Note: the PDK is modified. The flow below ran on ASAP7 with modified .lib files, in which the cells' delays, pin capacitances and power were randomly rescaled. The results are therefore not those of the original ASAP7. The other PDK files (.lef, .gds, wire RC) are unchanged.

$ cat src/rtl/cpu_prog_sequencer_if.sv
// ---------------------------------------------------------------------------
// cpu_prog_sequencer_if
// Bus between the program sequencer and the pipelined CPU under test.
//   cpu_enable  : CPU enable, held for the whole run
//   cpu_start   : one-cycle CPU start pulse
//   i_datain    : instruction word presented to the CPU each clock
//   d_addr      : CPU data-memory address
//   d_dataout   : CPU data-memory write data
//   d_we        : CPU data-memory write enable
// master = sequencer side, slave = CPU side.
// ---------------------------------------------------------------------------
interface cpu_prog_sequencer_if #(
    parameter int DATA_W = 16,
    parameter int ADDR_W = 8
);
    logic              cpu_enable;
    logic              cpu_start;
    logic [DATA_W-1:0] i_datain;
    logic [ADDR_W-1:0] d_addr;
    logic [DATA_W-1:0] d_dataout;
    logic              d_we;

    modport master (
        output cpu_enable, cpu_start, i_datain,
        input  d_addr, d_dataout, d_we
    );

    modport slave (
        input  cpu_enable, cpu_start, i_datain,
        output d_addr, d_dataout, d_we
    );
endinterface

$ cat src/rtl/cpu_prog_sequencer.sv
// ---------------------------------------------------------------------------
// cpu_prog_sequencer
// Loads a program, brings the CPU up (enable, then a start pulse), streams
// one instruction per clock until HALT, drains the pipeline with NOPs and
// checks every CPU data write against a FIFO of expected writes.
//   clock, reset          : clock and synchronous active-high reset
//   prog_we/addr/data     : program memory write port (IDLE only)
//   exp_push/addr/data    : push an expected {d_addr, d_dataout}
//   exp_full              : expected-write FIFO full
//   go                    : start a run (ignored while busy)
//   bus (master)          : CPU enable/start/instruction and data-write bus
//   busy, done, pass      : run status; pass valid while done
//   overrun               : program ran off the end without HALT
//   err_count/cycle_count : saturating mismatch and RUN+DRAIN cycle counts
// ---------------------------------------------------------------------------
module cpu_prog_sequencer #(
    parameter int                DATA_W    = 16,
    parameter int                ADDR_W    = 8,
    parameter int                DEPTH     = 32,
    parameter int                EXP_DEPTH = 16,
    parameter int                OPC_W     = 5,
    parameter logic [OPC_W-1:0]  HALT_OPC  = 5'b00001,
    parameter logic [DATA_W-1:0] NOP_WORD  = 16'h0000,
    parameter int                DRAIN_CYC = 5,
    parameter int                CNT_W     = 16
) (
    input  logic                     clock,
    input  logic                     reset,
    input  logic                     prog_we,
    input  logic [$clog2(DEPTH)-1:0] prog_addr,
    input  logic [DATA_W-1:0]        prog_data,
    input  logic                     exp_push,
    input  logic [ADDR_W-1:0]        exp_addr,
    input  logic [DATA_W-1:0]        exp_data,
    output logic                     exp_full,
    input  logic                     go,
    cpu_prog_sequencer_if.master     bus,
    output logic                     busy,
    output logic                     done,
    output logic                     pass,
    output logic                     overrun,
    output logic [CNT_W-1:0]         err_count,
    output logic [CNT_W-1:0]         cycle_count
);
    localparam int PC_W = $clog2(DEPTH);
    localparam int EA_W = $clog2(EXP_DEPTH);
    localparam int DC_W = $clog2(DRAIN_CYC + 1);
    localparam int EW   = ADDR_W + DATA_W;

    typedef enum logic [2:0] {S_IDLE, S_ARM, S_START, S_RUN, S_DRAIN, S_DONE} state_t;
    state_t state, state_nxt;

    logic [DATA_W-1:0] prog_mem [DEPTH];
    logic [EW-1:0]     exp_mem  [EXP_DEPTH];
    logic [PC_W-1:0]   pc;
    logic [DC_W-1:0]   drain_cnt;
    logic [EA_W-1:0]   rd_ptr, wr_ptr;
    logic [EA_W:0]     exp_cnt, exp_cnt_nxt;

    logic [DATA_W-1:0] issue_word;
    logic is_halt, last_pc, chk_active, exp_empty, exp_is_full;
    logic chk_pop, flush_pop, pop, push_req, push, push_drop, chk_err;
    logic [1:0] err_inc;

    function automatic logic [CNT_W-1:0] sat_add(input logic [CNT_W-1:0] a,
                                                  input logic [1:0] inc);
        logic [CNT_W:0] sum;
        sum = {1'b0, a} + {{(CNT_W-1){1'b0}}, inc};
        return sum[CNT_W] ? {CNT_W{1'b1}} : sum[CNT_W-1:0];
    endfunction

    // Decode of the word at pc and of the checker/FIFO strobes
    always_comb begin
        issue_word  = prog_mem[pc];
        is_halt     = (issue_word[DATA_W-1 -: OPC_W] == HALT_OPC);
        last_pc     = (pc == PC_W'(DEPTH - 1));
        chk_active  = (state == S_ARM) || (state == S_START) ||
                      (state == S_RUN) || (state == S_DRAIN);
        exp_empty   = (exp_cnt == '0);
        exp_is_full = (exp_cnt == (EA_W+1)'(EXP_DEPTH));
        chk_pop     = chk_active && bus.d_we && !exp_empty;
        flush_pop   = (state == S_DONE) && !exp_empty;
        pop         = chk_pop || flush_pop;
        push_req    = exp_push && (state != S_DONE);
        // A pop in the same cycle frees the slot, so a push into a full FIFO
        // is only dropped when nothing leaves.
        push        = push_req && (!exp_is_full || pop);
        push_drop   = push_req && exp_is_full && !pop;
        chk_err     = chk_active && bus.d_we &&
                      (exp_empty || (exp_mem[rd_ptr] != {bus.d_addr, bus.d_dataout}));
        err_inc     = {1'b0, push_drop} + {1'b0, chk_err || flush_pop};
        exp_cnt_nxt = exp_cnt;
        if (push && !pop)
            exp_cnt_nxt = exp_cnt + (EA_W+1)'(1);
        else if (!push && pop)
            exp_cnt_nxt = exp_cnt - (EA_W+1)'(1);
    end

    // Next-state logic
    always_comb begin
        state_nxt = state;
        case (state)
            S_IDLE:  if (go) state_nxt = S_ARM;
            S_ARM:   state_nxt = S_START;
            S_START: state_nxt = S_RUN;
            S_RUN:   if (is_halt || last_pc) state_nxt = S_DRAIN;
            S_DRAIN: if (drain_cnt == DC_W'(DRAIN_CYC - 1)) state_nxt = S_DONE;
            S_DONE:  if (exp_empty) state_nxt = S_IDLE;
            default: state_nxt = S_IDLE;
        endcase
    end

    always_ff @(posedge clock) begin
        if (reset) state <= S_IDLE;
        else       state <= state_nxt;
    end

    // Registered outputs, counters and FIFO pointers
    always_ff @(posedge clock) begin
        if (reset) begin
            bus.cpu_enable <= 1'b0;
            bus.cpu_start  <= 1'b0;
            bus.i_datain   <= NOP_WORD;
            busy           <= 1'b0;
            done           <= 1'b0;
            pass           <= 1'b0;
            overrun        <= 1'b0;
            err_count      <= '0;
            cycle_count    <= '0;
            pc             <= '0;
            drain_cnt      <= '0;
            rd_ptr         <= '0;
            wr_ptr         <= '0;
            exp_cnt        <= '0;
            exp_full       <= 1'b0;
        end else begin
            bus.cpu_start <= (state == S_START);
            bus.i_datain  <= (state == S_RUN) ? issue_word : NOP_WORD;
            if (state == S_ARM)
                bus.cpu_enable <= 1'b1;
            else if ((state == S_DONE) && exp_empty)
                bus.cpu_enable <= 1'b0;

            case (state)
                S_IDLE: if (go) begin
                    busy      <= 1'b1;
                    done      <= 1'b0;
                    pass      <= 1'b0;
                    overrun   <= 1'b0;
                    pc        <= '0;
                    drain_cnt <= '0;
                end
                S_RUN: begin
                    drain_cnt <= '0;
                    // pc parks on the last word instead of wrapping
                    if (!last_pc) pc <= pc + PC_W'(1);
                    if (last_pc && !is_halt) overrun <= 1'b1;
                end
                S_DRAIN: drain_cnt <= drain_cnt + DC_W'(1);
                S_DONE: if (exp_empty) begin
                    busy <= 1'b0;
                    done <= 1'b1;
                    pass <= (err_count == '0) && !overrun;
                end
                default: ;
            endcase

            if ((state == S_IDLE) && go)
                cycle_count <= '0;
            else if ((state == S_RUN) || (state == S_DRAIN))
                cycle_count <= sat_add(cycle_count, 2'd1);

            if ((state == S_IDLE) && go)
                err_count <= '0;
            else
                err_count <= sat_add(err_count, err_inc);

            if (pop)  rd_ptr <= rd_ptr + EA_W'(1);
            if (push) wr_ptr <= wr_ptr + EA_W'(1);
            exp_cnt  <= exp_cnt_nxt;
            exp_full <= (exp_cnt_nxt == (EA_W+1)'(EXP_DEPTH));
        end
    end

    // Storage arrays carry no reset; program contents survive reset
    always_ff @(posedge clock) begin
        if (prog_we && (state == S_IDLE))
            prog_mem[prog_addr] <= prog_data;
        if (push)
            exp_mem[wr_ptr] <= {exp_addr, exp_data};
    end
endmodule
$ cat src/flat_wrapper.sv
// flat-port wrapper written by rule: the top's interface ports become plain ports
module cpu_prog_sequencer_flat 
#(
    parameter int                DATA_W    = 16,
    parameter int                ADDR_W    = 8,
    parameter int                DEPTH     = 32,
    parameter int                EXP_DEPTH = 16,
    parameter int                OPC_W     = 5,
    parameter logic [OPC_W-1:0]  HALT_OPC  = 5'b00001,
    parameter logic [DATA_W-1:0] NOP_WORD  = 16'h0000,
    parameter int                DRAIN_CYC = 5,
    parameter int                CNT_W     = 16
)
  (clock, reset, prog_we, prog_addr, prog_data, exp_push, exp_addr, exp_data, exp_full, go, busy, done, pass, overrun, err_count, cycle_count, bus_cpu_enable, bus_cpu_start, bus_i_datain, bus_d_addr, bus_d_dataout, bus_d_we);
  cpu_prog_sequencer_if #(.DATA_W(DATA_W), .ADDR_W(ADDR_W)) bus_i ();
  input  logic clock;
  input  logic reset;
  input  logic prog_we;
  input  logic [$clog2(DEPTH)-1:0] prog_addr;
  input  logic [DATA_W-1:0] prog_data;
  input  logic exp_push;
  input  logic [ADDR_W-1:0] exp_addr;
  input  logic [DATA_W-1:0] exp_data;
  output logic exp_full;
  input  logic go;
  output logic busy;
  output logic done;
  output logic pass;
  output logic overrun;
  output logic [CNT_W-1:0] err_count;
  output logic [CNT_W-1:0] cycle_count;
  output wire logic [$bits(bus_i.cpu_enable)-1:0] bus_cpu_enable;
  output wire logic [$bits(bus_i.cpu_start)-1:0] bus_cpu_start;
  output wire logic [$bits(bus_i.i_datain)-1:0] bus_i_datain;
  input wire logic [$bits(bus_i.d_addr)-1:0] bus_d_addr;
  input wire logic [$bits(bus_i.d_dataout)-1:0] bus_d_dataout;
  input wire logic [$bits(bus_i.d_we)-1:0] bus_d_we;
  assign bus_cpu_enable = bus_i.cpu_enable;
  assign bus_cpu_start = bus_i.cpu_start;
  assign bus_i_datain = bus_i.i_datain;
  assign bus_i.d_addr = bus_d_addr;
  assign bus_i.d_dataout = bus_d_dataout;
  assign bus_i.d_we = bus_d_we;
  cpu_prog_sequencer #(.DATA_W(DATA_W), .ADDR_W(ADDR_W), .DEPTH(DEPTH), .EXP_DEPTH(EXP_DEPTH), .OPC_W(OPC_W), .HALT_OPC(HALT_OPC), .NOP_WORD(NOP_WORD), .DRAIN_CYC(DRAIN_CYC), .CNT_W(CNT_W)) u_core (.clock(clock), .reset(reset), .prog_we(prog_we), .prog_addr(prog_addr), .prog_data(prog_data), .exp_push(exp_push), .exp_addr(exp_addr), .exp_data(exp_data), .exp_full(exp_full), .go(go), .bus(bus_i), .busy(busy), .done(done), .pass(pass), .overrun(overrun), .err_count(err_count), .cycle_count(cycle_count));
endmodule
$ cat config.mk
export PLATFORM = asap7
export DESIGN_NAME = cpu_prog_sequencer_flat
export DESIGN_NICKNAME = d
export VERILOG_FILES = /design/src/rtl/cpu_prog_sequencer_if.sv /design/src/rtl/cpu_prog_sequencer.sv /design/src/flat_wrapper.sv
export SDC_FILE = /design/constraint.sdc
export NUM_CORES = 1
export LEC_CHECK = 0
export BUFFER_PORTS_ARGS = -buffer_cell BUFx2_ASAP7_75t_R
export CORE_ASPECT_RATIO = 0.8
export CORE_MARGIN = 1
export CORE_UTILIZATION = 35
export CORNER = TC
export CTS_CLUSTER_SIZE = 12
export DETAILED_ROUTE_END_ITERATION = 7
export GPL_TIMING_DRIVEN = 0
export PLACE_DENSITY = 0.56
export SYNTH_ARGS = -nofsm -noshare
export SYNTH_HDL_FRONTEND = slang
export SYNTH_SLANG_ARGS = --single-unit
export TC_NLDM_LIB_FILES = /design/modified/asap7sc7p5t_AO_RVT_TT_nldm_211120.lib /design/modified/asap7sc7p5t_INVBUF_RVT_TT_nldm_220122.lib /design/modified/asap7sc7p5t_OA_RVT_TT_nldm_211120.lib /design/modified/asap7sc7p5t_SIMPLE_RVT_TT_nldm_211120.lib /design/modified/asap7sc7p5t_SEQ_RVT_TT_nldm_220123.lib
$ cat constraint.sdc
# times in ps, capacitances in fF
create_clock -name clock -period 3200 [get_ports clock]
set_clock_uncertainty 5 [all_clocks]
set_input_delay 480 -clock clock [delete_from_list [all_inputs] [get_ports clock]]
set_output_delay 480 -clock clock [all_outputs]
set_load 1 [all_outputs]
$ cat asap7_excerpts/config.mk
# Some lines of asap7/config.mk
# The design's config.mk overrides what is set with ?=.
export DONT_USE_CELLS          = *x1p*_ASAP7* *xp*_ASAP7*
export DONT_USE_CELLS          += SDF* ICG*
export MIN_ROUTING_LAYER       ?= M2
export MIN_CLK_ROUTING_LAYER   ?= M4
export MAX_ROUTING_LAYER       ?= M7
$ cat asap7_excerpts/tech.lef
# Some lines of asap7/lef/asap7_tech_1x_201209.lef
LAYER M2
  TYPE ROUTING ;
  DIRECTION HORIZONTAL ;
  WIDTH 0.018 ;
  PITCH 0.045 0.036 ;
END M2
LAYER M3
  TYPE ROUTING ;
  DIRECTION VERTICAL ;
  PITCH 0.036 ;
  WIDTH 0.018 ;
END M3
LAYER M4
  TYPE ROUTING ;
  DIRECTION HORIZONTAL ;
  PITCH 0.048 ;
  WIDTH 0.024 ;
END M4
LAYER M5
  TYPE ROUTING ;
  DIRECTION VERTICAL ;
  PITCH 0.048 ;
  WIDTH 0.024 ;
END M5
LAYER M6
  TYPE ROUTING ;
  DIRECTION HORIZONTAL ;
  PITCH 0.064 ;
  WIDTH 0.032 ;
END M6
LAYER M7
  TYPE ROUTING ;
  DIRECTION VERTICAL ;
  PITCH 0.064 ;
  WIDTH 0.032 ;
  TYPE ROUTING ;
  DIRECTION VERTICAL ;
END M7
# Some lines of asap7/lef/asap7sc7p5t_28_R_1x_220121a.lef
SITE asap7sc7p5t
  CLASS CORE ;
  SIZE 0.054 BY 0.270 ;
END asap7sc7p5t
$ cat asap7_excerpts/setRC.tcl
# Some lines of asap7/setRC.tcl
# kohm/um and fF/um, for estimates until the routed wires are extracted.
set_layer_rc -layer M2 -resistance 4.62311E-02 -capacitance 1.84542E-01
set_layer_rc -layer M3 -resistance 3.63251E-02 -capacitance 1.53955E-01
set_layer_rc -layer M4 -resistance 2.03083E-02 -capacitance 1.89434E-01
set_layer_rc -layer M5 -resistance 1.93005E-02 -capacitance 1.71593E-01
set_layer_rc -layer M6 -resistance 1.18619E-02 -capacitance 1.76146E-01
set_layer_rc -layer M7 -resistance 1.25311E-02 -capacitance 1.47030E-01
set_wire_rc -signal -resistance 3.23151E-02 -capacitance 1.73323E-01
set_wire_rc -clock -resistance 5.13971E-02 -capacitance 1.44549E-01
$ cat asap7_excerpts/modified/cells.lib
/* modified .lib (not the original values) */
/* Excerpt of the modified library that the flow read. It holds, for a selection of cell families,
   the type with the most instances after synthesis of the first run. It also covers part of the
   worst setup path after layout of the first run. Delay tables are given for some arcs of that
   path, cut to the rows and columns near its slews and loads. Where several tables fit an arc's
   edges, the slowest sets its delay; tables that set no delay on this path are left out. The other
   tables are samples, cut to their first index points. Units and nominal conditions, the same in
   each file, are given once. Other cells, attributes and tables are omitted. */
/* /design/modified/asap7sc7p5t_AO_RVT_TT_nldm_211120.lib (modified) */
library (asap7sc7p5t_AO_RVT_TT_nldm_211120) {
  delay_model : table_lookup;
  capacitive_load_unit (1,ff);
  leakage_power_unit : "1pW";
  time_unit : "1ps";
  voltage_unit : "1V";
  nom_voltage : 0.7;
  lu_table_template (delay_template_7x7_x1) {
    variable_1 : input_net_transition;
    variable_2 : total_output_net_capacitance;
  }
  power_lut_template (power_template_7x7_x1) {
    variable_1 : input_transition_time;
    variable_2 : total_output_net_capacitance;
  }
  cell (AO21x1_ASAP7_75t_R) {
    area : 0.08748;
    leakage_power () {
      value : 80.0798;
    }
    pin (Y) {
      direction : output;
      function : "(A1 * A2) + (B)";
      max_capacitance : 46.08;
      timing () {
        related_pin : "A2";
        timing_sense : positive_unate;
        timing_type : combinational;
        cell_fall (delay_template_7x7_x1) {
          index_1 ("20, 40");
          index_2 ("1.44, 2.88");
          values ( \
            "44.5322, 53.3498", \
            "53.0951, 62.2195" \
          );
        }
      }
      internal_power () {
        related_pin : "B";
        when : "(!A1 * !A2)";
        rise_power (power_template_7x7_x1) {
          index_1 ("5, 10");
          index_2 ("0.72, 1.44, 2.88");
          values ( \
            "0.0879326, 0.0914596, 0.0943472", \
            "0.0843134, 0.0876412, 0.0906349" \
          );
        }
      }
    }
    pin (A1) {
      direction : input;
      capacitance : 0.66723;
      rise_capacitance : 0.66723;
      fall_capacitance : 0.656975;
    }
    pin (A2) {
      direction : input;
      capacitance : 0.684024;
      rise_capacitance : 0.684024;
      fall_capacitance : 0.683532;
    }
    pin (B) {
      direction : input;
      capacitance : 0.684884;
      rise_capacitance : 0.677412;
      fall_capacitance : 0.684884;
    }
  }
}
/* /design/modified/asap7sc7p5t_INVBUF_RVT_TT_nldm_220122.lib (modified) */
library (asap7sc7p5t_INVBUF_RVT_TT_nldm_211120) {
  lu_table_template (delay_template_7x7_x1) {
    variable_1 : input_net_transition;
    variable_2 : total_output_net_capacitance;
  }
  cell (BUFx2_ASAP7_75t_R) {
    area : 0.0729;
    leakage_power () {
      value : 61.3917;
    }
    pin (Y) {
      direction : output;
      function : "A";
      max_capacitance : 92.16;
    }
    pin (A) {
      direction : input;
      capacitance : 0.726619;
      rise_capacitance : 0.726619;
      fall_capacitance : 0.726553;
    }
  }
  cell (BUFx3_ASAP7_75t_R) {
    area : 0.08748;
    pin (Y) {
      direction : output;
      function : "A";
      max_capacitance : 92.16;
      timing () {
        related_pin : "A";
        timing_sense : positive_unate;
        timing_type : combinational;
        cell_rise (delay_template_7x7_x1) {
          index_1 ("10, 20, 40");
          index_2 ("11.52, 23.04");
          values ( \
            "46.4617, 69.0431", \
            "51.099, 73.6886", \
            "59.1352, 81.7007" \
          );
        }
      }
    }
    pin (A) {
      direction : input;
      capacitance : 0.856242;
      rise_capacitance : 0.856242;
      fall_capacitance : 0.85621;
    }
  }
  cell (INVx1_ASAP7_75t_R) {
    area : 0.04374;
    leakage_power () {
      value : 17.394;
    }
    pin (Y) {
      direction : output;
      function : "!A";
      max_capacitance : 46.08;
    }
    pin (A) {
      direction : input;
      capacitance : 0.824504;
      rise_capacitance : 0.824504;
      fall_capacitance : 0.824131;
    }
  }
  cell (INVx2_ASAP7_75t_R) {
    area : 0.05832;
    pin (Y) {
      direction : output;
      function : "!A";
      max_capacitance : 92.16;
      timing () {
        related_pin : "A";
        timing_sense : negative_unate;
        timing_type : combinational;
        cell_fall (delay_template_7x7_x1) {
          index_1 ("20, 40, 80, 160");
          index_2 ("11.52, 23.04, 46.08");
          values ( \
            "26.8805, 45.2194, 81.8444", \
            "34.0678, 52.3246, 88.7734", \
            "45.8346, 66.5446, 102.857", \
            "61.5315, 89.8758, 131.597" \
          );
        }
      }
    }
    pin (A) {
      direction : input;
      capacitance : 1.58644;
      rise_capacitance : 1.58644;
      fall_capacitance : 1.58484;
    }
  }
}
/* /design/modified/asap7sc7p5t_OA_RVT_TT_nldm_211120.lib (modified) */
library (asap7sc7p5t_OA_RVT_TT_nldm_211120) {
  lu_table_template (delay_template_7x7_x1) {
    variable_1 : input_net_transition;
    variable_2 : total_output_net_capacitance;
  }
  cell (OA211x2_ASAP7_75t_R) {
    area : 0.11664;
    leakage_power () {
      value : 55.4561;
    }
    pin (Y) {
      direction : output;
      function : "(A1 * B * C) + (A2 * B * C)";
      max_capacitance : 92.16;
      timing () {
        related_pin : "B";
        timing_sense : positive_unate;
        timing_type : combinational;
        when : "(A1 * A2 * C)";
        cell_fall (delay_template_7x7_x1) {
          index_1 ("80, 160");
          index_2 ("1.44, 2.88, 5.76");
          values ( \
            "102.352, 109.125, 119.844", \
            "137.576, 145.26, 156.991" \
          );
        }
      }
    }
    pin (A1) {
      direction : input;
      capacitance : 0.551544;
      rise_capacitance : 0.545929;
      fall_capacitance : 0.551544;
    }
    pin (A2) {
      direction : input;
      capacitance : 0.584106;
      rise_capacitance : 0.583816;
      fall_capacitance : 0.584106;
    }
    pin (B) {
      direction : input;
      capacitance : 0.445008;
      rise_capacitance : 0.445008;
      fall_capacitance : 0.43793;
    }
    pin (C) {
      direction : input;
      capacitance : 0.457033;
      rise_capacitance : 0.457033;
      fall_capacitance : 0.447317;
    }
  }
}
/* /design/modified/asap7sc7p5t_SIMPLE_RVT_TT_nldm_211120.lib (modified) */
library (asap7sc7p5t_SIMPLE_RVT_TT_nldm_211120) {
  lu_table_template (delay_template_7x7_x1) {
    variable_1 : input_net_transition;
    variable_2 : total_output_net_capacitance;
  }
  power_lut_template (power_template_7x7_x1) {
    variable_1 : input_transition_time;
    variable_2 : total_output_net_capacitance;
  }
  cell (AND2x2_ASAP7_75t_R) {
    area : 0.08748;
    pin (Y) {
      direction : output;
      function : "(A * B)";
      max_capacitance : 92.16;
      timing () {
        related_pin : "B";
        timing_sense : positive_unate;
        timing_type : combinational;
        cell_rise (delay_template_7x7_x1) {
          index_1 ("10, 20");
          index_2 ("1.44, 2.88");
          values ( \
            "26.7233, 31.3022", \
            "30.5944, 35.1395" \
          );
        }
      }
    }
    pin (A) {
      direction : input;
      capacitance : 0.550992;
      rise_capacitance : 0.550992;
      fall_capacitance : 0.535917;
    }
    pin (B) {
      direction : input;
      capacitance : 0.600007;
      rise_capacitance : 0.599668;
      fall_capacitance : 0.600007;
    }
  }
  cell (AND3x1_ASAP7_75t_R) {
    area : 0.08748;
    leakage_power () {
      value : 71.5396;
    }
    pin (Y) {
      direction : output;
      function : "(A * B * C)";
      max_capacitance : 46.08;
    }
    pin (A) {
      direction : input;
      capacitance : 0.672321;
      rise_capacitance : 0.671576;
      fall_capacitance : 0.672321;
    }
    pin (B) {
      direction : input;
      capacitance : 0.630437;
      rise_capacitance : 0.630437;
      fall_capacitance : 0.616855;
    }
    pin (C) {
      direction : input;
      capacitance : 0.629611;
      rise_capacitance : 0.629611;
      fall_capacitance : 0.614776;
    }
  }
  cell (FAx1_ASAP7_75t_R) {
    area : 0.20412;
    leakage_power () {
      value : 157.02;
    }
    pin (CON) {
      direction : output;
      function : "(!A * !B) + (!A * !CI) + (!B * !CI)";
      max_capacitance : 46.08;
      timing () {
        related_pin : "B";
        timing_sense : negative_unate;
        timing_type : combinational;
        when : "(A * !CI)";
        cell_fall (delay_template_7x7_x1) {
          index_1 ("40, 80");
          index_2 ("2.88, 5.76");
          values ( \
            "51.522, 73.1961", \
            "67.2112, 90.9038" \
          );
        }
      }
    }
    pin (SN) {
      direction : output;
      function : "(A * B * !CI) + (A * !B * CI) + (!A * B * CI) + (!A * !B * !CI)";
      max_capacitance : 46.08;
    }
    pin (A) {
      direction : input;
      capacitance : 2.02793;
      rise_capacitance : 2.02385;
      fall_capacitance : 2.02793;
    }
    pin (B) {
      direction : input;
      capacitance : 2.21635;
      rise_capacitance : 2.2154;
      fall_capacitance : 2.21635;
    }
    pin (CI) {
      direction : input;
      capacitance : 1.65885;
      rise_capacitance : 1.65645;
      fall_capacitance : 1.65885;
    }
  }
  cell (NAND2x1_ASAP7_75t_R) {
    area : 0.08748;
    leakage_power () {
      value : 42.8807;
    }
    pin (Y) {
      direction : output;
      function : "(!A) + (!B)";
      max_capacitance : 46.08;
      timing () {
        related_pin : "A";
        timing_sense : negative_unate;
        timing_type : combinational;
        cell_rise (delay_template_7x7_x1) {
          index_1 ("5, 10, 20");
          index_2 ("0.72, 1.44, 2.88");
          values ( \
            "9.96202, 12.8076, 18.3579", \
            "11.6088, 14.5478, 20.0796", \
            "15.1207, 18.0043, 23.6046" \
          );
        }
      }
    }
    pin (A) {
      direction : input;
      capacitance : 1.32685;
      rise_capacitance : 1.32685;
      fall_capacitance : 1.27832;
    }
    pin (B) {
      direction : input;
      capacitance : 1.32704;
      rise_capacitance : 1.32505;
      fall_capacitance : 1.32704;
    }
  }
  cell (NOR2x1_ASAP7_75t_R) {
    area : 0.08748;
    leakage_power () {
      value : 34.4664;
    }
    pin (Y) {
      direction : output;
      function : "(!A * !B)";
      max_capacitance : 46.08;
      timing () {
        related_pin : "A";
        timing_sense : negative_unate;
        timing_type : combinational;
        cell_rise (delay_template_7x7_x1) {
          index_1 ("10, 20, 40");
          index_2 ("1.44, 2.88, 5.76");
          values ( \
            "19.3596, 27.2612, 42.8961", \
            "23.2083, 31.1523, 46.8263", \
            "28.6512, 38.0178, 54.3554" \
          );
        }
      }
      internal_power () {
        related_pin : "B";
        rise_power (power_template_7x7_x1) {
          index_1 ("5, 10, 20");
          index_2 ("0.72, 1.44");
          values ( \
            "0.239485, 0.244179", \
            "0.231893, 0.239114", \
            "0.226679, 0.230527" \
          );
        }
      }
    }
    pin (A) {
      direction : input;
      capacitance : 0.901224;
      rise_capacitance : 0.867369;
      fall_capacitance : 0.901224;
    }
    pin (B) {
      direction : input;
      capacitance : 0.915462;
      rise_capacitance : 0.915462;
      fall_capacitance : 0.913239;
    }
  }
  cell (OR2x2_ASAP7_75t_R) {
    area : 0.08748;
    pin (Y) {
      direction : output;
      function : "(A) + (B)";
      max_capacitance : 92.16;
      timing () {
        related_pin : "B";
        timing_sense : positive_unate;
        timing_type : combinational;
        cell_fall (delay_template_7x7_x1) {
          index_1 ("10, 20, 40, 80");
          index_2 ("1.44, 2.88, 5.76");
          values ( \
            "33.4972, 38.2563, 46.1715", \
            "37.9772, 42.7371, 50.659", \
            "46.2399, 51.0712, 59.0334", \
            "57.9004, 62.9475, 71.1612" \
          );
        }
      }
    }
    pin (A) {
      direction : input;
      capacitance : 0.557389;
      rise_capacitance : 0.545004;
      fall_capacitance : 0.557389;
    }
    pin (B) {
      direction : input;
      capacitance : 0.57284;
      rise_capacitance : 0.57284;
      fall_capacitance : 0.571515;
    }
  }
  cell (OR3x1_ASAP7_75t_R) {
    area : 0.08748;
    leakage_power () {
      value : 71.1263;
    }
    pin (Y) {
      direction : output;
      function : "(A) + (B) + (C)";
      max_capacitance : 46.08;
    }
    pin (A) {
      direction : input;
      capacitance : 0.65066;
      rise_capacitance : 0.65066;
      fall_capacitance : 0.648353;
    }
    pin (B) {
      direction : input;
      capacitance : 0.608368;
      rise_capacitance : 0.595917;
      fall_capacitance : 0.608368;
    }
    pin (C) {
      direction : input;
      capacitance : 0.608683;
      rise_capacitance : 0.59507;
      fall_capacitance : 0.608683;
    }
  }
  cell (XNOR2x2_ASAP7_75t_R) {
    area : 0.16038;
    leakage_power () {
      value : 130.095;
    }
    pin (Y) {
      direction : output;
      function : "(A * B) + (!A * !B)";
      max_capacitance : 92.16;
    }
    pin (A) {
      direction : input;
      capacitance : 1.245;
      rise_capacitance : 1.23954;
      fall_capacitance : 1.245;
    }
    pin (B) {
      direction : input;
      capacitance : 1.20365;
      rise_capacitance : 1.20365;
      fall_capacitance : 1.06979;
    }
  }
  cell (XOR2x2_ASAP7_75t_R) {
    area : 0.16038;
    pin (Y) {
      direction : output;
      function : "(A * !B) + (!A * B)";
      max_capacitance : 92.16;
      timing () {
        related_pin : "B";
        timing_sense : negative_unate;
        timing_type : combinational;
        when : "A";
        cell_rise (delay_template_7x7_x1) {
          index_1 ("20, 40");
          index_2 ("1.44, 2.88");
          values ( \
            "64.9118, 71.4307", \
            "75.019, 81.6512" \
          );
        }
      }
    }
    pin (A) {
      direction : input;
      capacitance : 1.17867;
      rise_capacitance : 1.07411;
      fall_capacitance : 1.17867;
    }
    pin (B) {
      direction : input;
      capacitance : 1.2442;
      rise_capacitance : 1.2442;
      fall_capacitance : 1.23435;
    }
  }
}
/* /design/modified/asap7sc7p5t_SEQ_RVT_TT_nldm_220123.lib (modified) */
library (asap7sc7p5t_SEQ_RVT_TT_nldm_220123) {
  lu_table_template (delay_template_7x7) {
    variable_1 : input_net_transition;
    variable_2 : total_output_net_capacitance;
  }
  power_lut_template (passive_power_template_7x1) {
    variable_1 : input_transition_time;
  }
  cell (DFFHQNx1_ASAP7_75t_R) {
    area : 0.2916;
    leakage_power () {
      value : 142.437;
    }
    pin (QN) {
      direction : output;
      function : "IQN";
      max_capacitance : 46.08;
      timing () {
        related_pin : "CLK";
        timing_sense : non_unate;
        timing_type : rising_edge;
        cell_rise (delay_template_7x7) {
          index_1 ("10, 20, 40");
          index_2 ("0.72, 1.44");
          values ( \
            "77.292, 85.0486", \
            "82.4727, 90.2315", \
            "91.0599, 98.8223" \
          );
        }
      }
    }
    pin (CLK) {
      direction : input;
      capacitance : 0.640894;
      rise_capacitance : 0.64053;
      fall_capacitance : 0.640894;
      internal_power () {
        when : "(!D * !QN)";
        fall_power (passive_power_template_7x1) {
          index_1 ("5, 10, 20");
          values ( \
            "0.436116, 0.433508, 0.429025" \
          );
        }
      }
    }
    pin (D) {
      direction : input;
      capacitance : 0.75441;
      rise_capacitance : 0.75441;
      fall_capacitance : 0.750203;
    }
    ff (IQN,IQNN) {
      clocked_on : "CLK";
      next_state : "!D";
    }
  }
}
Results with the modified .lib:
Word-level counts from Yosys, hierarchy flattened
Memory sizes are Yosys's and may differ from the RTL's. A register that Yosys moved wholly into a read port is not among the register bits.
Cells that the tools add are included.
{ "word_totals": {"regBits": 79, "mem_bits_rw": 896, "in_bits": 75, "out_inout_bits": 55, "word_cells": 124, "memories": 2} }
{ "op_classes": {"addsub": 9, "eq_ne": 18, "n_mux": 34, "bitwise_logic": 1, "n_reduce_logical": 44} }
{ "memory_table": {"columns": ["name", "depth", "word_bits", "read_ports", "rd_clocked_by_memory_dff", "wr", "line_no", "rtl"], "rows": [
  ["u_core.prog_mem", 32, 16, 1, 1, 1, "cpu_prog_sequencer.sv:53", "logic [DATA_W-1:0] prog_mem [DEPTH];"],
  ["u_core.exp_mem", 16, 24, 1, 1, 1, "cpu_prog_sequencer.sv:54", "logic [EW-1:0] exp_mem [EXP_DEPTH];"]
]} }
{ "ops": {"columns": ["cell", "n"], "rows": [
  ["$mux W16", 2],
  ["$mux W5", 6],
  ["$ne A24 B24 Y1", 1],
  ["$pmux W3 S6", 1],
  ["$add A16 B1 Y17 const B", 1],
  ["$add A16 B2 Y17", 1],
  ["$logic_not A16 Y1", 1],
  ["$eq A5 B5 Y1 const B", 3],
  ["$logic_and A1 B1 Y1", 15],
  ["$mux W3", 5],
  ["$mux W1", 12],
  ["$add A5 B1 Y5 const B", 2],
  ["$pmux W5 S2", 1],
  ["$eq A3 B3 Y1 const B", 3],
  ["$logic_or A1 B1 Y1", 9],
  ["$pmux W3 S3", 1],
  ["$reduce_and A3 Y1", 3],
  ["$add A4 B1 Y4 const B", 2],
  ["$mux W4", 2],
  ["$ne A2 B2 Y1 const B", 4],
  ["$pmux W1 S2", 4],
  ["$eq A3 B2 Y1 const B", 2],
  ["$logic_not A1 Y1", 6],
  ["$reduce_bool A2 Y1", 3],
  ["14 further kinds", 16]
]} }

Longest topological paths before layout
Gate-level depths: netlist of the first run.
{ "logic_depth": {"word_depth": 14, "depth_mapped": 21, "mapped_depth_nobuf": 17} }

Least setup slack after synthesis of the first run
OpenSTA, ideal clock, no wires.
{ "synth_path": {"kind": "input -> register", "from": "in bus_d_dataout[15]", "to": "reg u_core.err_count[6]", "setup_time_ps": 32.5, "arrival_time_ps": 1261.5, "required_ps": 3162.5, "path_slack_ps": 1901.1, "stages": 16, "path_buffers": 1, "path_cell_list": "AND4x1 -> AO31x2 -> AO211x2 -> AO211x2 -> OR4x1 -> OA31x2 -> FAx1 -> OR5x1 -> OR4x1 -> OR2x2 -> OR3x1 -> OR2x2 -> NOR2x1 -> BUFx2 -> AO21x1 -> AND2x2"} }
{ "synth_between": {"elab_chain_cells": 7} }
{ "synth_rtl": {"columns": ["element", "line_no", "rtl"], "rows": [
  ["from (decl)", "flat_wrapper.sv:36", "input wire logic [$bits(bus_i.d_dataout)-1:0] bus_d_dataout;"],
  ["$ne A24 B24 Y1", "cpu_prog_sequencer.sv:90", "(exp_empty || (exp_mem[rd_ptr] != {bus.d_addr, bus.d_dataout}));"],
  ["$logic_or A1 B1 Y1", "cpu_prog_sequencer.sv:90", null],
  ["$logic_and A1 B1 Y1", "cpu_prog_sequencer.sv:89", "chk_err = chk_active && bus.d_we &&"],
  ["$logic_or A1 B1 Y1", "cpu_prog_sequencer.sv:91", "err_inc = {1'b0, push_drop} + {1'b0, chk_err || flush_pop};"],
  ["$add A1 B1 Y2", "cpu_prog_sequencer.sv:91", null],
  ["$add A16 B2 Y17", "cpu_prog_sequencer.sv:68", "sum = {1'b0, a} + {{(CNT_W-1){1'b0}}, inc};"],
  ["$mux W16", "cpu_prog_sequencer.sv:69", "return sum[CNT_W] ? {CNT_W{1'b1}} : sum[CNT_W-1:0];"],
  ["to (signal assigned)", "cpu_prog_sequencer.sv:176", "err_count <= sat_add(err_count, err_inc);"],
  ["to (decl)", "cpu_prog_sequencer.sv:42", "output logic [CNT_W-1:0] err_count,"]
]} }
No other way between the ends.
A chain may end at the register's enable or synchronous reset.

Cells and area after synthesis of the first run, for the excerpt's cell types
{ "synth_cell_usage": {"columns": ["cell_type", "n", "total_area_um2"], "rows": [
  ["DFFHQNx1", 984, 286.934],
  ["NOR2x1", 903, 78.994],
  ["AO21x1", 890, 77.857],
  ["NAND2x1", 555, 48.551],
  ["INVx1", 472, 20.645],
  ["BUFx2", 385, 28.066],
  ["OA211x2", 384, 44.790],
  ["OR3x1", 193, 16.884],
  ["AND3x1", 105, 9.185],
  ["AND2x2", 66, 5.774],
  ["BUFx3", 43, 3.762],
  ["XNOR2x2", 28, 4.491],
  ["OR2x2", 28, 2.449],
  ["XOR2x2", 9, 1.443],
  ["FAx1", 1, 0.204],
  ["INVx2", 1, 0.058],
  ["other types (25)", 335, 41.101],
  ["total", 5382, 671.190]
]} }

Slew, load and delay along the final worst setup path of the first run
Extracted parasitics: loads include the wires, and delays are computed at the effective capacitance, not at the whole load.
{ "layout_path_start": {"kind": "register -> register", "launch_clk_at_ps": 167.3} }
{ "layout_arcs": {"columns": ["cell_type", "arc", "edge_in_out", "wire_delay_in_ps", "in_slew_ps", "fanout", "output_load_fF", "arc_delay_ps"], "rows": [
  ["DFFHQNx1", "CLK->QN", "rise->rise", 0.0, 20.3, 1, 1.05, 86.1],
  ["BUFx3", "A->Y", "rise->rise", 0.1, 32.9, 8, 12.49, 56.5],
  ["INVx2", "A->Y", "rise->fall", 2.2, 64.0, 10, 15.04, 44.5],
  ["AND2x2", "A->Y", "fall->fall", 2.1, 66.7, 4, 3.88, 55.7],
  ["BUFx2", "A->Y", "fall->fall", 0.3, 25.4, 10, 16.98, 75.5],
  ["OA211x2", "B->Y", "fall->fall", 4.7, 97.7, 1, 0.66, 106.4],
  ["OR4x1", "C->Y", "fall->fall", 0.0, 24.9, 1, 1.67, 62.5],
  ["AO21x1", "A2->Y", "fall->fall", 0.4, 29.4, 1, 1.90, 51.3],
  ["XOR2x2", "B->Y", "fall->rise", 0.3, 32.7, 1, 1.71, 72.5],
  ["OR5x1", "A->Y", "rise->rise", 0.3, 24.4, 1, 1.41, 35.8],
  ["OA31x2", "A3->Y", "rise->rise", 0.1, 24.4, 1, 5.12, 65.1],
  ["FAx1", "B->CON", "rise->fall", 1.8, 52.0, 4, 3.97, 64.5],
  ["OR5x1", "E->Y", "fall->fall", 0.5, 86.7, 4, 4.29, 103.8],
  ["OR4x1", "D->Y", "fall->fall", 0.6, 61.2, 2, 1.77, 71.2],
  ["OR2x2", "B->Y", "fall->fall", 0.1, 32.2, 3, 2.98, 48.1],
  ["OR3x1", "C->Y", "fall->fall", 0.1, 24.0, 4, 3.52, 60.6],
  ["OR2x2", "B->Y", "fall->fall", 0.2, 45.1, 4, 4.10, 55.8],
  ["NOR2x1", "A->Y", "fall->rise", 0.2, 30.4, 2, 1.51, 26.4],
  ["BUFx2", "A->Y", "rise->rise", 0.1, 38.8, 10, 8.33, 60.5],
  ["AO21x1", "B->Y", "rise->rise", 2.7, 63.2, 1, 0.74, 43.9],
  ["AND2x2", "B->Y", "rise->rise", 0.1, 20.0, 1, 0.82, 28.6]
]} }
{ "layout_capture": {"arrival_time_ps": 1459.7, "required_ps": 3333.7, "path_slack_ps": 1874.0} }

Results with the modified .lib:
==> flow_summary.ini, run 1 <==
[timing]
fin_crit_ps = 1326
max_slew_margin_pct = 45.0
fin_setup_tns_ps = 0
final-setup-viol-count = 0
finalHoldViolations = 0
timing.fmax_ghz = 0.754
drv_slew = 0
rsz0062_at_grt = no
worst-slew-pin-transition_ps = 176
final.setup.worst_slack_ps = 1874
finalCritPeriodShare_pct = 41.4

[detailed_routing]
wire_per_inst_um = 3.55
ant_nets = 0
viasPerCell = 8.55
wl_m3_um = 8500
routed_wirelength_um = 21200
dr.pass1.iters = 5
wl_m4_um = 3030
vias = 51000
drtIter0Drc = 1293
drc = 0
drt-m2-wl_um = 9190

[synth]
synth_area_sq_um = 671
avgSynthCellArea_sq_um = 0.125
synth_xor_area_share_pct = 0.884
ys_seq_elements = 984
synth_comb_area_leader = simple AND/OR/NAND/NOR gates
synth_warnings = 1
synth.most_common_cell = DFFHQNx1
synthCells = 5382
yosys.area.top_type_share_pct = 42.8
synthSimpleGateAreaFrac_pct = 25.5
synth_area_leaders = DFFHQNx1, NOR2x1, AO21x1, NAND2x1, OA211x2
synth-adder-area-share_pct = 0.0304
synthDistinctLibCells = 41
yosysTopAreaCell = DFFHQNx1
synth-compound-area-share_pct = 22.7
async_flop_share_pct = 0
ys_seq_area_share_pct = 42.8
synth_ff_type = DFFHQNx1
netlist_top_cells_count = DFFHQNx1, NOR2x1, AO21x1, NAND2x1, INVx1
synth_nets = 5458

[setup_path]
crit_end = u_core.err_count[10]
critPathRequiredTime_ps = 3334
crit_type = register to register
reg2reg_to = u_core.err_count[10]
start_kind = register
reg2reg_depth = 20
crit_fanout = 10
r2r_slack_ps = 1874
cp_slowest_cell = OA211x2
path_cells = BUFx3 > INVx2 > AND2x2 > BUFx2 > OA211x2 > OR4x1 > AO21x1 > XOR2x2 > OR5x1 > OA31x2 > FAx1 > OR5x1 > OR4x1 > OR2x2 > OR3x1 > OR2x2 > NOR2x1 > BUFx2 > AO21x1 > AND2x2
worstPathArrival_ps = 1460
critPathCaptureType = register
critical_path.max_stage_delay_ps = 106

[die]
core_sq_um = 1900
dieArea_sq_um = 2100
io_pins = 130
dieHeight_um = 41.2
chipWidth_um = 51.0
rows = 144
start_util_pct = 35.3

[grt]
grt_pass1_wl_um = 29100
overflow = 0
grt_usage_pct = 11.6
grt_pass1_vias = 43100
grt_start_max_net_pins = 14

[clock_tree]
path_clk_slew_ps = 20
cts_root_buf = BUFx16f
cts_made_buffers = 91
cts_sinks = 984
ctsResizeCount = 0
cts_tree = done
postCtsSetupBuffers = 0
worst_skew_pair.late_latency_ps = 177
h-tree-depth = 3
clockBufferDepth = 3
cts_hold_buf = 0

[layout]
num_antenna_cells = 0
stdcell_area_sq_um = 733
multiInputGateArea_sq_um = 329
seq_area_sq_um = 287
area_growth_pct = 9.20
drive_gt1_share_pct = 23.7
fillerInstances = 9192
nNetsFinal = 5678

[place]
preCtsSetupSlack_ps = 1779
dp_hpwl_um = 15400
portBuffers = 127
gp_congestion = 0.639
place_area_sq_um = 691

[pwr]
ir_worst_vdd_mv = 0.716
p_leak_nw = 356
power_density_nw_per_um2 = 2160

[job]
cap_violations = 0

[run_status]
status = finished clean

[min_path]
min_path_type = register to register
hold_path_depth = 2
==> registers in the layout, indices dropped and copies added (netlist names), 4 cells and up, named ones only <==
name / count
u_core.bus.i_datain: 16
u_core.cycle_count: 16
u_core.err_count: 16
u_core.exp_cnt: 5
u_core.exp_mem: 384
u_core.pc: 5
u_core.prog_mem: 512
u_core.rd_ptr: 4
u_core.wr_ptr: 4
==> worst max-delay path, delay by kind of cell (launching register included) <==
family	cells	cell delay, ps
XOR/XNOR	1	72
AO/OA/AOI/OAI	4	267
AND/OR/NAND/NOR	10	548
flip-flops	1	86
buffers and inverters	4	237
adder cells (fa/ha/maj)	1	64
==> routing by layer <==
layer  vias to the layer above  GRT usage [%]  share of wire [%]
M3                        3804           19.6                 40
M2                       28600           30.8                 43
M6                           0          0.318               0.33
M4                         380           5.39                 14
M1                       18200              -                  -
M5                          28           1.60                1.9
M7                           -              0                  0
==> worst min path at each step <==
stage	startpoint	endpoint	slack [ps]
finish	u_core.exp_mem[12][11]	u_core.exp_mem[12][11]	104
global route	u_core.exp_mem[12][4]	u_core.exp_mem[12][4]	105
CTS	u_core.exp_mem[12][4]	u_core.exp_mem[12][4]	104
detailed placement	u_core.exp_mem[12][4]	u_core.exp_mem[12][4]	103
global placement	u_core.exp_mem[12][2]	u_core.exp_mem[12][2]	103
floorplan	u_core.drain_cnt[2]	u_core.drain_cnt[2]	101
==> kinds of logic after synthesis <==
kind of cell    Yosys count
buf+inv                 918
xor+xnor                 37
simple gates           1932
compound gates         1510
flops                   984
fa+ha+maj                 1
==> metrics by stage <==
stage | total power, mW | hold slack [ps] | utilization (%) | cells
floorplan | 0.967 | 101 | - | 5382
global placement | 1.03 | 103 | 36.3 | 5870
detailed placement | 1.03 | 103 | 36.3 | 5870
CTS | 1.58 | 104 | 38.5 | 5968
global route | 1.62 | 105 | 38.5 | 5968
finish | 1.58 | 104 | 38.5 | 5968
==> power breakdown <==
| part | internal [mW] | switching, mW |
|---|---|---|
| combinational | 0.261 | 0.222 |
| clock | 0.364 | 0.188 |
| sequential | 0.443 | 0.103 |
| total | 1.07 | 0.513 |
==> layout make-up <==
type / count / share of cell area (%)
Timing Repair Buffer: 127 / 1.26
Buffer: 444 / 4.68
Multi-Input combinational cell: 3480 / 44.9
Tap cell: 361 / 1.44
Clock buffer: 93 / 5.41
Sequential cell: 984 / 39.1
Inverter: 474 / 2.84
Clock inverter: 5 / 0.322
==> placed cells by master (no fill, tap or decap), types with 34 or more instances in the layout <==
cell / instances
AND2x2: 66
AND3x1: 105
AO21x1: 890
AO33x2: 34
BUFx2: 512
BUFx24: 84
BUFx3: 43
DFFHQNx1: 984
INVx1: 472
NAND2x1: 555
NOR2x1: 903
OA211x2: 384
OA21x2: 90
OAI21x1: 45
OR3x1: 193
(Power assumes the default switching activity.)
==> run 2, diff against run 1 <==
==> constraint.sdc (replaced) <==
# times in ps, capacitances in fF
create_clock -name clock -period 1310 [get_ports clock]
set_clock_uncertainty 5 [all_clocks]
set_input_delay 196.5 -clock clock [delete_from_list [all_inputs] [get_ports clock]]
set_output_delay 196.5 -clock clock [all_outputs]
set_load 1 [all_outputs]
Results with the modified .lib:
==> flow_summary.ini, run 2 (synthesis gave the netlist of run 1 again) <==
[detailed_routing]
dr.pass1.iters = 4
wl_m4_um = 3050
vias = 51000
wl_m3_um = 8490
drt-m2-wl_um = 9160
viasPerCell = 8.55
drc = 0
ant_nets = 0
routed_wirelength_um = 21200
drtIter0Drc = 1294
wire_per_inst_um = 3.55

[run_status]
status = finished clean

[setup_path]
reg2reg_depth = 20
reg2reg_to = u_core.err_count[10]
critPathRequiredTime_ps = 1444
start_kind = register
r2r_slack_ps = 36
crit_end = u_core.err_count[10]
worstPathArrival_ps = 1408
critPathCaptureType = register
crit_type = register to register
crit_fanout = 10

[layout]
area_growth_pct = 9.21
final_common_cell = DFFHQNx1
seq_area_sq_um = 287
num_antenna_cells = 0
top_regs = u_core.prog_mem (512), u_core.exp_mem (384)
fillerInstances = 9191
nNetsFinal = 5678
largest_register_ffs = 512
drive_gt1_share_pct = 23.7
top_register = u_core.prog_mem
multiInputGateArea_sq_um = 329
final_cell_mix = DFFHQNx1, NOR2x1, AO21x1, NAND2x1, BUFx2

[pwr]
p_leak_nw = 356
ir_worst_vdd_mv = 1.75
power_density_nw_per_um2 = 5270

[min_path]
min_path_type = input port to register

[clock_tree]
cts_sinks = 984
cts_root_buf = BUFx16f
cts_tree = done
h-tree-depth = 3
worst_skew_pair.late_latency_ps = 177
clockBufferDepth = 3
cts_made_buffers = 91
path_clk_slew_ps = 21

[timing]
fin_setup_tns_ps = 0
timing.fmax_ghz = 0.785
rsz0062_at_grt = no
max_slew_margin_pct = 42.8
drv_slew = 0
finalHoldViolations = 0
final-setup-viol-count = 0
worst-slew-pin-transition_ps = 183
final.setup.worst_slack_ps = 35.8
finalCritPeriodShare_pct = 97.3
fin_crit_ps = 1274

[die]
dieHeight_um = 41.2
core_sq_um = 1900
io_pins = 130
chipWidth_um = 51.0
dieArea_sq_um = 2100
start_util_pct = 35.3
rows = 144

[grt]
grt_start_max_net_pins = 20
overflow = 0
grt_usage_pct = 11.6
grt_pass1_vias = 43100
grt_pass1_wl_um = 29100

[place]
preCtsSetupSlack_ps = 0.452
portBuffers = 127
dp_hpwl_um = 15400
gp_congestion = 0.639

[job]
cap_violations = 0
[run 2: stage by stage]
stage,hold WS (ps),std cells,power [mW],cell area [sq um],util [%]
6_report,68.7,5968,3.86,733,38.5
3_3_place_gp,103,5870,2.52,691,36.3
3_5_place_dp,103,5870,2.52,691,36.3
4_1_cts,48.5,5968,3.86,733,38.5
2_1_floorplan,101,5382,2.36,671,-
5_1_grt,64.5,5968,3.96,733,38.5
[run 2: cell type report]
type | count | share of cell area (%)
sequential | 984 | 39.1
multi-input combinational | 3480 | 44.9
clock inverter | 5 | 0.322
tap | 361 | 1.44
buffer | 443 | 4.67
inverter | 474 | 2.84
timing repair buffer | 128 | 1.27
clock buffer | 93 | 5.41
[run 2: power breakdown]
group	internal (mW)	switching [mW]	total, mW
clock network	0.890	0.459	1.35
logic	0.637	0.542	1.18
registers	1.08	0.252	1.33
[run 2: repair_timing]
item	4_1_cts	5_1_grt
pin swaps	2	2
gates resized for setup	0	4
endpoints found under the setup margin	2	11
setup buffers	1	0
hold buffers	0	0
[run 2: layer usage]
layer | vias to the layer above | track usage [%] | share of wire [%]
M3 | 3803 | 19.6 | 40
M7 | - | 0 | 0
M6 | 0 | 0.318 | 0.31
M2 | 28600 | 30.9 | 43
M1 | 18200 | - | -
M4 | 383 | 5.32 | 14
M5 | 22 | 1.59 | 1.9
[run 2: worst min-delay path by stage]
stage / from / endpoint / slack, ps / cells after the start
after global routing: prog_data[12] / u_core.prog_mem[31][12] / 64 / 2
after global placement: u_core.exp_mem[12][2] / u_core.exp_mem[12][2] / 103 / 2
after CTS: prog_data[12] / u_core.prog_mem[31][12] / 49 / 2
after detailed placement: u_core.exp_mem[12][4] / u_core.exp_mem[12][4] / 103 / 2
final: prog_data[12] / u_core.prog_mem[31][12] / 69 / 2
after floorplan: u_core.drain_cnt[2] / u_core.drain_cnt[2] / 101 / 1
[run 2: worst max-delay path, cell delays in order, from the launching register on]
cell,delay [ps]
DFFHQNx1,93
BUFx6f,47
INVx4,23
BUFx3,55
BUFx2,87
OA211x2,95
OR4x1,76
OAI21x1,34
AO22x1,57
OR4x1,35
OA31x2,66
FAx1,44
OR5x1,98
OR4x1,71
OR2x2,48
OR3x1,61
OR2x2,56
NOR2x1,26
BUFx2,61
AO21x1,44
AND2x2,28
==> run 3, diff against run 2 <==
--- a/config.mk
+++ b/config.mk
@@ -6,14 +6,15 @@
 export NUM_CORES = 1
 export LEC_CHECK = 0
 export BUFFER_PORTS_ARGS = -buffer_cell BUFx2_ASAP7_75t_R
+export CAP_MARGIN = 10
 export CORE_ASPECT_RATIO = 0.8
 export CORE_MARGIN = 1
-export CORE_UTILIZATION = 35
+export CORE_UTILIZATION = 30
 export CORNER = TC
 export CTS_CLUSTER_SIZE = 12
 export DETAILED_ROUTE_END_ITERATION = 7
 export GPL_TIMING_DRIVEN = 0
-export PLACE_DENSITY = 0.56
+export PLACE_DENSITY = 0.51
 export SYNTH_ARGS = -nofsm -noshare
 export SYNTH_HDL_FRONTEND = slang
 export SYNTH_SLANG_ARGS = --single-unit
Results with the modified .lib:
==> flow_summary.ini, run 3 (synthesis gave the netlist of run 1 again) <==
[pwr]
p_leak_nw = 356
power_mw = 3.85
p_sw_mw = 1.26
power_density_nw_per_um2 = 5240
p_int_mw = 2.59
clkPwrFrac_pct = 34.5
switching_share_pct = 32.7
p_comb_share_pct = 30.9
ir_worst_vdd_mv = 2.36
pwr-share-seq_pct = 34.7

[timing]
worst-slew-pin-transition_ps = 167
finalCritPeriodShare_pct = 98.5
timing.fmax_ghz = 0.775
max_slew_margin_pct = 47.7
rsz0062_at_grt = no
whs_ps = 67.8
fin_crit_ps = 1290
drv_slew = 0
finalHoldViolations = 0
final-setup-viol-count = 0

[detailed_routing]
vias = 51000
routed_wirelength_um = 22000
dr.pass1.iters = 4
viasPerCell = 8.38
drc = 0
ant_nets = 0
wire_per_inst_um = 3.62
drtIter0Drc = 1185

[die]
chipWidth_um = 54.9
io_pins = 130
core_sq_um = 2220
dieHeight_um = 44.3
start_util_pct = 30.2
dieArea_sq_um = 2430
rows = 156

[clock_tree]
h-tree-depth = 3
clockBufferDepth = 3
cts_made_buffers = 91
cts_root_buf = BUFx16f
cts_hold_buf = 0
worst_skew_pair.late_latency_ps = 175
cts_tree = done
path_clk_slew_ps = 22
cts_sinks = 984

[setup_path]
crit_type = register to register
critPathCaptureType = register
start_kind = register
r2r_slack_ps = 20
worstPathArrival_ps = 1428
critPathRequiredTime_ps = 1448
crit_fanout = 10

[grt]
grt_usage_pct = 10.4
overflow = 0
grt_pass1_vias = 42600
grt_start_max_net_pins = 14
grt_pass1_wl_um = 29900

[place]
place_area_sq_um = 694
gp_congestion = 0.609
portBuffers = 127
dp_hpwl_um = 16000

[layout]
nNetsFinal = 5681
final_cell_mix = DFFHQNx1, NOR2x1, AO21x1, NAND2x1, BUFx2
area_growth_pct = 9.59
drive_gt1_share_pct = 23.7
top_register = u_core.prog_mem
utilization_pct = 33.1
stdcell_area_sq_um = 736
top_regs = u_core.prog_mem (512), u_core.exp_mem (384)
num_antenna_cells = 0
final_common_cell = DFFHQNx1
largest_register_ffs = 512

[min_path]
min_path_type = input port to register

[run_status]
status = finished clean

[job]
cap_violations = 0
-- run 3: cell types whose count changed in the layout (fill, tap and decap cells not counted), sizes merged --
cell / change
BUF: +1
-- run 3: metal layers --
| layer | track usage [%] | routed length (um) | vias to the layer above |
|---|---|---|---|
| M1 | - | - | 18200 |
| M2 | 27.9 | 9910 | 29000 |
| M3 | 18.1 | 9070 | 3468 |
| M4 | 4.19 | 2680 | 309 |
| M5 | 1.23 | 336 | 4 |
| M6 | 0.0351 | 9 | 2 |
| M7 | 0 | 0 | - |
-- run 3: what timing repair did --
action / 4_1_cts / 5_1_grt
pin swaps: 1 / 4
setup endpoints to repair: 11 / 13
setup buffers: 1 / 2
gates resized for setup: 0 / 3
-- run 3: area by class of cell --
| cell class | count | area (sq um) |
|---|---|---|
| buffer | 444 | 34.3 |
| clock buffer | 91 | 38.8 |
| clock inverter | 5 | 2.36 |
| fill | 10500 | 1490 |
| inverter | 474 | 20.8 |
| multi-input combinational | 3480 | 329 |
| sequential | 984 | 287 |
| tap | 470 | 13.7 |
| timing repair buffer | 130 | 9.52 |
-- run 3: power by group through the flow --
stage,sequential (mW),combinational [mW],clock (mW)
finish,1.33,1.19,1.33
global route,1.35,1.24,1.37
CTS,1.33,1.18,1.34
detailed placement,1.36,1.17,0
global placement,1.36,1.17,0
floorplan,1.34,1.02,0
-- run 3: metrics by stage --
stage               instances  setup slack, ps  setup TNS, ps
floorplan                5382              182              0
global placement         5979            -11.0          -21.7
detailed placement       5979            -16.6          -57.9
CTS                      6076             7.55              0
global route             6078             1.90              0
finish                   6078             19.7              0
-- run 3: final timing paths --
check	from	endpoint	cells past startpoint
worst max register to register	register	u_core.err_count[10]	19
worst min register to register	u_core.exp_mem[12][4]	u_core.exp_mem[12][4]	2
worst max-delay path	register	u_core.err_count[10]	19
worst min-delay path	prog_data[12]	u_core.prog_mem[30][12]	2
-- run 3: critical path, cell delays in order, from the launching register on --
cell and delay (ps):
DFFHQNx1 94, BUFx6f 49, BUFx2 89, BUFx2 97
OA211x2 77, OAI21x1 34, AOI211x1 85, OR5x1 79
OR5x1 47, OA31x2 67, FAx1 50, OR5x1 94
OR4x1 69, OR2x2 48, OR3x1 61, OR2x2 56
NOR2x1 27, BUFx3 52, AO21x1 39, AND2x2 28
